### config.mk
export PLATFORM = asap7
export DESIGN_NAME = efuse_read_mode
export DESIGN_NICKNAME = d
export VERILOG_FILES = /design/src/rtl/efuse_read_mode.sv
export SDC_FILE = /design/constraint.sdc
export NUM_CORES = 1
export LEC_CHECK = 0
export BUFFER_PORTS_ARGS = -buffer_cell BUFx2_ASAP7_75t_R
export CAP_MARGIN = 0
export CORE_MARGIN = 1
export CORE_UTILIZATION = 63
export CORNER = BC
export CTS_CLUSTER_DIAMETER = 50
export DETAILED_ROUTE_END_ITERATION = 10
export PLACE_DENSITY_LB_ADDON = 0.05
export SYNTH_ARGS = -nofsm -noshare
export SYNTH_HDL_FRONTEND = slang
export SYNTH_SLANG_ARGS = --single-unit
### constraint.sdc
# times in ps, capacitances in fF
create_clock -name clk_1M -period 450 [get_ports clk_1M]
set_input_delay 45 -clock clk_1M [delete_from_list [all_inputs] [get_ports clk_1M]]
set_output_delay 45 -clock clk_1M [all_outputs]
set_load 2 [all_outputs]
### src/rtl/efuse_read_mode.sv
// eFuse read-back controller: serially reads the fuse word and
// compares it against the expected program word.
module efuse_read_mode #(
    parameter int NBITS   = 32,
    parameter int T_SETUP = 2,
    parameter int SCLK_HI = 2,
    parameter int SCLK_LO = 2,
    parameter int T_HOLD  = 2
) (
    input  logic             clk_1M,
    input  logic             rst_n,
    input  logic             start,
    input  logic             vddq_on,
    input  logic [NBITS-1:0] exp_data,
    output logic             CSB,
    output logic             PGM,
    output logic             SCLK,
    output logic             DIN,
    input  logic             DOUT,
    output logic             busy,
    output logic [NBITS-1:0] rd_data,
    output logic             done,
    output logic             mismatch,
    output logic             err
);

    localparam int IW = (NBITS > 1) ? $clog2(NBITS) : 1;
    localparam int M1 = (T_SETUP > SCLK_HI) ? T_SETUP : SCLK_HI;
    localparam int M2 = (SCLK_LO > T_HOLD) ? SCLK_LO : T_HOLD;
    localparam int M3 = (M1 > M2) ? M1 : M2;
    localparam int CMAX = (M3 > IW) ? M3 : IW;
    localparam int CW = $clog2(CMAX + 1);

    typedef enum logic [2:0] {
        IDLE, SETUP, HIGH, LOW, HOLD, FIN
    } state_t;

    state_t           state, state_nxt;
    logic [CW-1:0]    cnt, cnt_nxt;
    logic [IW-1:0]    idx, idx_nxt;
    logic             csb_q, csb_nxt;
    logic             sclk_q, sclk_nxt;
    logic             accept, refuse, capture, load;
    logic             refused;
    logic [NBITS-1:0] shift, exp_q;

    assign CSB  = csb_q;
    assign SCLK = sclk_q;
    assign PGM  = 1'b0;
    assign DIN  = 1'b0;

    // State, timing counters and registered macro pins
    always_ff @(posedge clk_1M or negedge rst_n) begin
        if (!rst_n) begin
            state  <= IDLE;
            cnt    <= '0;
            idx    <= '0;
            csb_q  <= 1'b1;
            sclk_q <= 1'b0;
        end else begin
            state  <= state_nxt;
            cnt    <= cnt_nxt;
            idx    <= idx_nxt;
            csb_q  <= csb_nxt;
            sclk_q <= sclk_nxt;
        end
    end

    // Next-state sequencing of the read waveform
    always_comb begin
        state_nxt = state;
        cnt_nxt   = cnt;
        idx_nxt   = idx;
        csb_nxt   = csb_q;
        sclk_nxt  = sclk_q;
        accept    = 1'b0;
        refuse    = 1'b0;
        capture   = 1'b0;
        load      = 1'b0;
        unique case (state)
            IDLE: begin
                csb_nxt  = 1'b1;
                sclk_nxt = 1'b0;
                if (start && vddq_on) begin
                    refuse    = 1'b1;
                    state_nxt = FIN;
                end else if (start) begin
                    accept    = 1'b1;
                    csb_nxt   = 1'b0;
                    cnt_nxt   = '0;
                    idx_nxt   = '0;
                    state_nxt = SETUP;
                end
            end
            SETUP: begin
                if (cnt == CW'(T_SETUP - 1)) begin
                    cnt_nxt   = '0;
                    sclk_nxt  = 1'b1;
                    state_nxt = HIGH;
                end else begin
                    cnt_nxt = cnt + 1'b1;
                end
            end
            HIGH: begin
                if (cnt == CW'(SCLK_HI - 1)) begin
                    cnt_nxt   = '0;
                    capture   = 1'b1;
                    sclk_nxt  = 1'b0;
                    state_nxt = LOW;
                end else begin
                    cnt_nxt = cnt + 1'b1;
                end
            end
            LOW: begin
                if (cnt == CW'(SCLK_LO - 1)) begin
                    cnt_nxt = '0;
                    if (idx == IW'(NBITS - 1)) begin
                        state_nxt = HOLD;
                    end else begin
                        idx_nxt   = idx + 1'b1;
                        sclk_nxt  = 1'b1;
                        state_nxt = HIGH;
                    end
                end else begin
                    cnt_nxt = cnt + 1'b1;
                end
            end
            HOLD: begin
                if (cnt == CW'(T_HOLD - 1)) begin
                    cnt_nxt   = '0;
                    csb_nxt   = 1'b1;
                    load      = 1'b1;
                    state_nxt = FIN;
                end else begin
                    cnt_nxt = cnt + 1'b1;
                end
            end
            FIN: begin
                state_nxt = IDLE;
            end
            default: begin
                state_nxt = IDLE;
            end
        endcase
    end

    // Data path: shift capture, result word and status flags
    always_ff @(posedge clk_1M or negedge rst_n) begin
        if (!rst_n) begin
            shift    <= '0;
            exp_q    <= '0;
            rd_data  <= '0;
            refused  <= 1'b0;
            busy     <= 1'b0;
            done     <= 1'b0;
            err      <= 1'b0;
            mismatch <= 1'b0;
        end else begin
            done <= (state == FIN);
            err  <= (state == FIN) && refused;
            if (accept) begin
                exp_q   <= exp_data;
                busy    <= 1'b1;
                refused <= 1'b0;
            end
            if (refuse) begin
                refused <= 1'b1;
            end
            if (capture) begin
                shift[idx] <= DOUT;
            end
            if (load) begin
                rd_data <= shift;
            end
            if (state == FIN) begin
                busy <= 1'b0;
                if (!refused) begin
                    mismatch <= (shift != exp_q);
                end
            end
        end
    end

endmodule

==> impl.org <==
** Placed design
- OpenSTA, run right after detailed placement, puts the worst setup slack at 174.1 ps.
- Final weighted congestion in routability-driven placement :: 0.5601
- Number of input and output port buffers inserted :: 74
- Number of placed instances with taps included :: 796
- After legalization and detailed placement, the total HPWL measured 1126 um.
- Summing all placed instances gives a cell area of 94.45 um2.

** Timing
- In the post-route analysis, the smallest setup slack over all paths is 163.5 ps.
- Based on the critical path, the design can be clocked at up to 3491 MHz.
- Fin Clk Skew :: 2.969 ps
- The count of endpoints failing hold in the final timing report came to 0.
- At the pin with the least slew margin, the transition time is 226.8 ps.
- Total setup violations reported at the end of the flow :: 0
- The final critical path takes up 63.66% of the cycle.
- Headroom to the max-slew limit came out at 29.13%.
- The number of max-slew violations in the final report was 0.
- The tightest hold path in the finished design has a slack of 5.509 ps.
- Setup repair after global routing left no endpoint under its margin.
- After routing, the total negative slack on setup checks comes to 0 ps.
- For the finished layout, the period the worst path requires is 286.5 ps.

** CTS
- Gates resized during post-CTS repair numbered 0.
- After clock tree synthesis, the flow added hold-fix buffers numbering 32.
- Level count of the clock H-tree :: 4
- Clock-pin transition on the worst setup and hold timing paths :: 10 ps
- After clock tree synthesis, the setup repair step added 0 buffers.
- The clock passes through at most 2 buffers.
- Clock tree synthesis inserted a total of 17 buffers.
- Clock latency reported for the late side of the worst-skew pair :: 61 ps
- CTS placed an instance of BUFx4_ASAP7_75t_R at the clock tree root.
- CTS tree :: done
- Clock sinks :: 114

** Global route
- Summed over all layers, the global routing overflow is 0.
- Global-route M4 utilization :: 4.109%
- Layer with the highest usage :: M2
- Across every metal layer, demand over resource in global routing totals 11.31%.
- The via count of the first global-routing pass is 5410.
- Routing usage on M2 :: 24.94%
- Entering global routing, the biggest net connects 63 pins.
- GR Layer Usage M3 :: 23.20%
- The first global-routing pass estimated 2612 um of wire.

** Power
- Of the total power, the share spent switching nets is 32.34%.
- The worst-case IR drop observed on VDD is 0.007154 V.
- Power density relative to cell area :: 17860 nW/um2
- The analysis attributes to cell leakage a power of 49.88 nW.
- Sequential share of power :: 35.6%
- Clk pwr share :: 27.3%
- Combinational Power Share :: 37.1%
- The internal power of the cells totals 1.239 mW.
- The analysis attributes to net switching a power of 0.5923 mW.
- Total design power :: 1.832 mW

** Drt
- After the first detailed-routing iteration, the DRC count stood at 184.
- Summing over every cut layer, the via total after detailed routing is 5727.
- For this run, the detailed router's first-pass iteration total came to 4.
- DR WL/cell :: 1.857 um
- In this run the remaining antenna-violating nets after routing total 0.
- DRC violation count after routing :: 0
- For this block, the routed nets add up to 1595 um of wire.
- Detail-routed via count per cell :: 6.667

** Logic synthesis
- For this run, the number of Yosys warnings is 1.
- Average footprint of a synthesized cell :: 0.1510 um2
- Syn Std Cell Area :: 84.26 um2
- Counting flops and latches in the post-synthesis netlist gives 114.
- The netlist uses 33 different library cells.
- Part of the Yosys area used for sequential elements :: 51.29%
- In the synthesized netlist, the number of instances is 558.

** Setup path
- Start point of the critical path :: state[2]
- Category of cells accounting for the largest share of critical-path delay :: simple AND/OR/NAND/NOR gates
- Data required time of the critical path :: 504 ps
- The worst register-to-register path has a depth of 5.
- Number of buffers and inverters on the critical path :: 1
- The largest individual stage delay along the critical path comes from the cell DFFASRHQNx1_ASAP7_75t_R.
- Startpoint types :: flip-flop
- Data arrival time at the worst-slack endpoint :: 340 ps
- Kind of capture point of the worst setup path :: flip-flop
- The worst register-to-register path begins at state[2].
- Peak fanout along the critical path :: 42
- Worst-path cell chain :: AND3x1 > AND3x2 > BUFx3 > NOR2x1 > AO21x1
- Counting buffers and inverters, the worst setup path is 5 cells deep.
- On the worst path, the slowest cell contributes a delay of 75 ps.
- Category of the critical setup timing path :: flip-flop to flip-flop

** Floorplan
- Die W :: 13.56 um
- Pin placement for this block handled 77 I/O pins.
- In this run the core area contains 42 standard-cell rows.
- From bottom edge to top edge, the die measures 13.56 um.
- Area enclosed by the die boundary :: 184.0 um2
- Initial Util :: 64.60%
- The total area inside the core boundary comes to 130.4 um2.

** Finish
- The number of antenna diodes in the final layout is 0.
- Storage cell area :: 43.22 um2
- Core utilization of the finished layout :: 78.62%
- Fraction of layout cells with a size suffix above 1 :: 33.16%
- The area growth from synthesis to layout is 21.70%.
- Final non-filler cell area :: 102.5 um2
- Non-filler instance count after layout :: 859
- Number of fill cells in the layout :: 634
- In the final layout, the multi-input gates occupy 35.47 um2.
- The net count of the finished layout is 800.

** Run
- Max-cap violations in this run came to 0.

** Hold path
- In this run the most critical hold path is launched from vddq_on.
- The tightest min-delay check is of the primary input to flip-flop type.
- The worst hold path was traced through 3 stages.

** Run status
- The run finished with clean final reports.
kinds of logic after synthesis:
family | synth area share (%)
and+or+nand+nor | 20.44
AOI/OAI and AO/OA | 16.11
DFF | 51.29
buffers and inverters | 6.541
xor gates and xnor gates | 5.520
other | 0.1038
power by group through the flow:
stage	combinational [mW]	sequential, mW	clock (mW)
6_report	0.679	0.652	0.501
3_5_place_dp	0.669	0.657	0
4_1_cts	0.679	0.651	0.503
5_1_grt	0.708	0.661	0.515
3_3_place_gp	0.660	0.654	0
2_1_floorplan	0.590	0.616	0
final timing paths:
| path | endpoint | slack, ps |
|---|---|---|
| max | exp_q[12] | 164 |
| min | busy | 6 |
| max reg2reg | exp_q[12] | 164 |
| min reg2reg | busy | 40 |
| max in group asynchronous | exp_q[28] | 336 |
| min in group asynchronous | cnt[1] | 21 |
area by class of cell:
cell class / instances / share of cell area, %
timing repair buffer: 109 / 7.906
sequential: 114 / 42.14
multi-input combinational: 349 / 34.59
inverter: 56 / 2.403
tie: 116 / 4.948
tap: 84 / 2.389
clock buffer: 31 / 5.616
cell usage in the layout (no fill, tap or decap), drive strengths merged, types with 2 or more instances in the layout:
master / n
BUF: 140
DFFASRHQN: 114
TIEHI: 114
INV: 56
AND3: 46
AO21: 46
OA21: 39
NAND2: 38
NOR2: 34
AOI21: 34
OR2: 30
XOR2: 28
AND2: 12
OR4: 10
OR3: 7
AND4: 6
OAI21: 4
OAI22: 3
AND5: 3
OR5: 2
AO221: 2
AO22: 2
TIELO: 2
synth_stat cells:
library cell | count | share of area (%)
OR2x2_ASAP7_75t_R | 30 | 3.1
AO22x1_ASAP7_75t_R | 2 | 0.31
NOR2x1_ASAP7_75t_R | 34 | 3.5
OR3x1_ASAP7_75t_R | 7 | 0.73
NAND2x1_ASAP7_75t_R | 38 | 3.9
XOR2x2_ASAP7_75t_R | 28 | 5.3
XNOR2x2_ASAP7_75t_R | 1 | 0.19
DFFASRHQNx1_ASAP7_75t_R | 114 | 51
NAND3x1_ASAP7_75t_R | 1 | 0.19
OA211x2_ASAP7_75t_R | 1 | 0.14
OAI22x1_ASAP7_75t_R | 3 | 0.52
TIELOx1_ASAP7_75t_R | 1 | 0.052
AO21x2_ASAP7_75t_R | 2 | 0.24
BUFx4f_ASAP7_75t_R | 3 | 0.42
AND4x1_ASAP7_75t_R | 6 | 0.73
INVx2_ASAP7_75t_R | 1 | 0.069
AND2x2_ASAP7_75t_R | 11 | 1.1
OAI21x1_ASAP7_75t_R | 4 | 0.55
OA21x2_ASAP7_75t_R | 39 | 4.7
TIEHIx1_ASAP7_75t_R | 1 | 0.052
AO21x1_ASAP7_75t_R | 44 | 4.6
BUFx3_ASAP7_75t_R | 10 | 1.0
OR5x1_ASAP7_75t_R | 2 | 0.28
AND3x1_ASAP7_75t_R | 46 | 4.8
BUFx6f_ASAP7_75t_R | 1 | 0.17
BUFx2_ASAP7_75t_R | 23 | 2.0
AOI21x1_ASAP7_75t_R | 34 | 4.7
AND5x1_ASAP7_75t_R | 2 | 0.28
AND5x2_ASAP7_75t_R | 1 | 0.35
AO221x1_ASAP7_75t_R | 2 | 0.35
OR4x1_ASAP7_75t_R | 10 | 1.2
INVx1_ASAP7_75t_R | 55 | 2.9
AND2x4_ASAP7_75t_R | 1 | 0.17
metal layers:
metal	share of wire, %	wire [um]
M2	34	542
M3	51	816
M4	11	180
M5	3.4	55
M6	0	0
M7	0	0
sequential cells by signal (all words and copies together), names as in the netlist:
name / count
refused: 1
state: 3
CSB: 1
exp_q: 32
busy: 1
mismatch: 1
SCLK: 1
shift: 32
done: 1
idx: 5
cnt: 3
rd_data: 32
err: 1
worst register-to-register path, stage delays in order, from the launching register on:
cell	delay [ps]
DFFASRHQNx1_ASAP7_75t_R	75
AND3x1_ASAP7_75t_R	34
AND3x2_ASAP7_75t_R	54
BUFx3_ASAP7_75t_R	50
NOR2x1_ASAP7_75t_R	48
AO21x1_ASAP7_75t_R	19
Note: power is estimated with default switching activity, not from simulation.
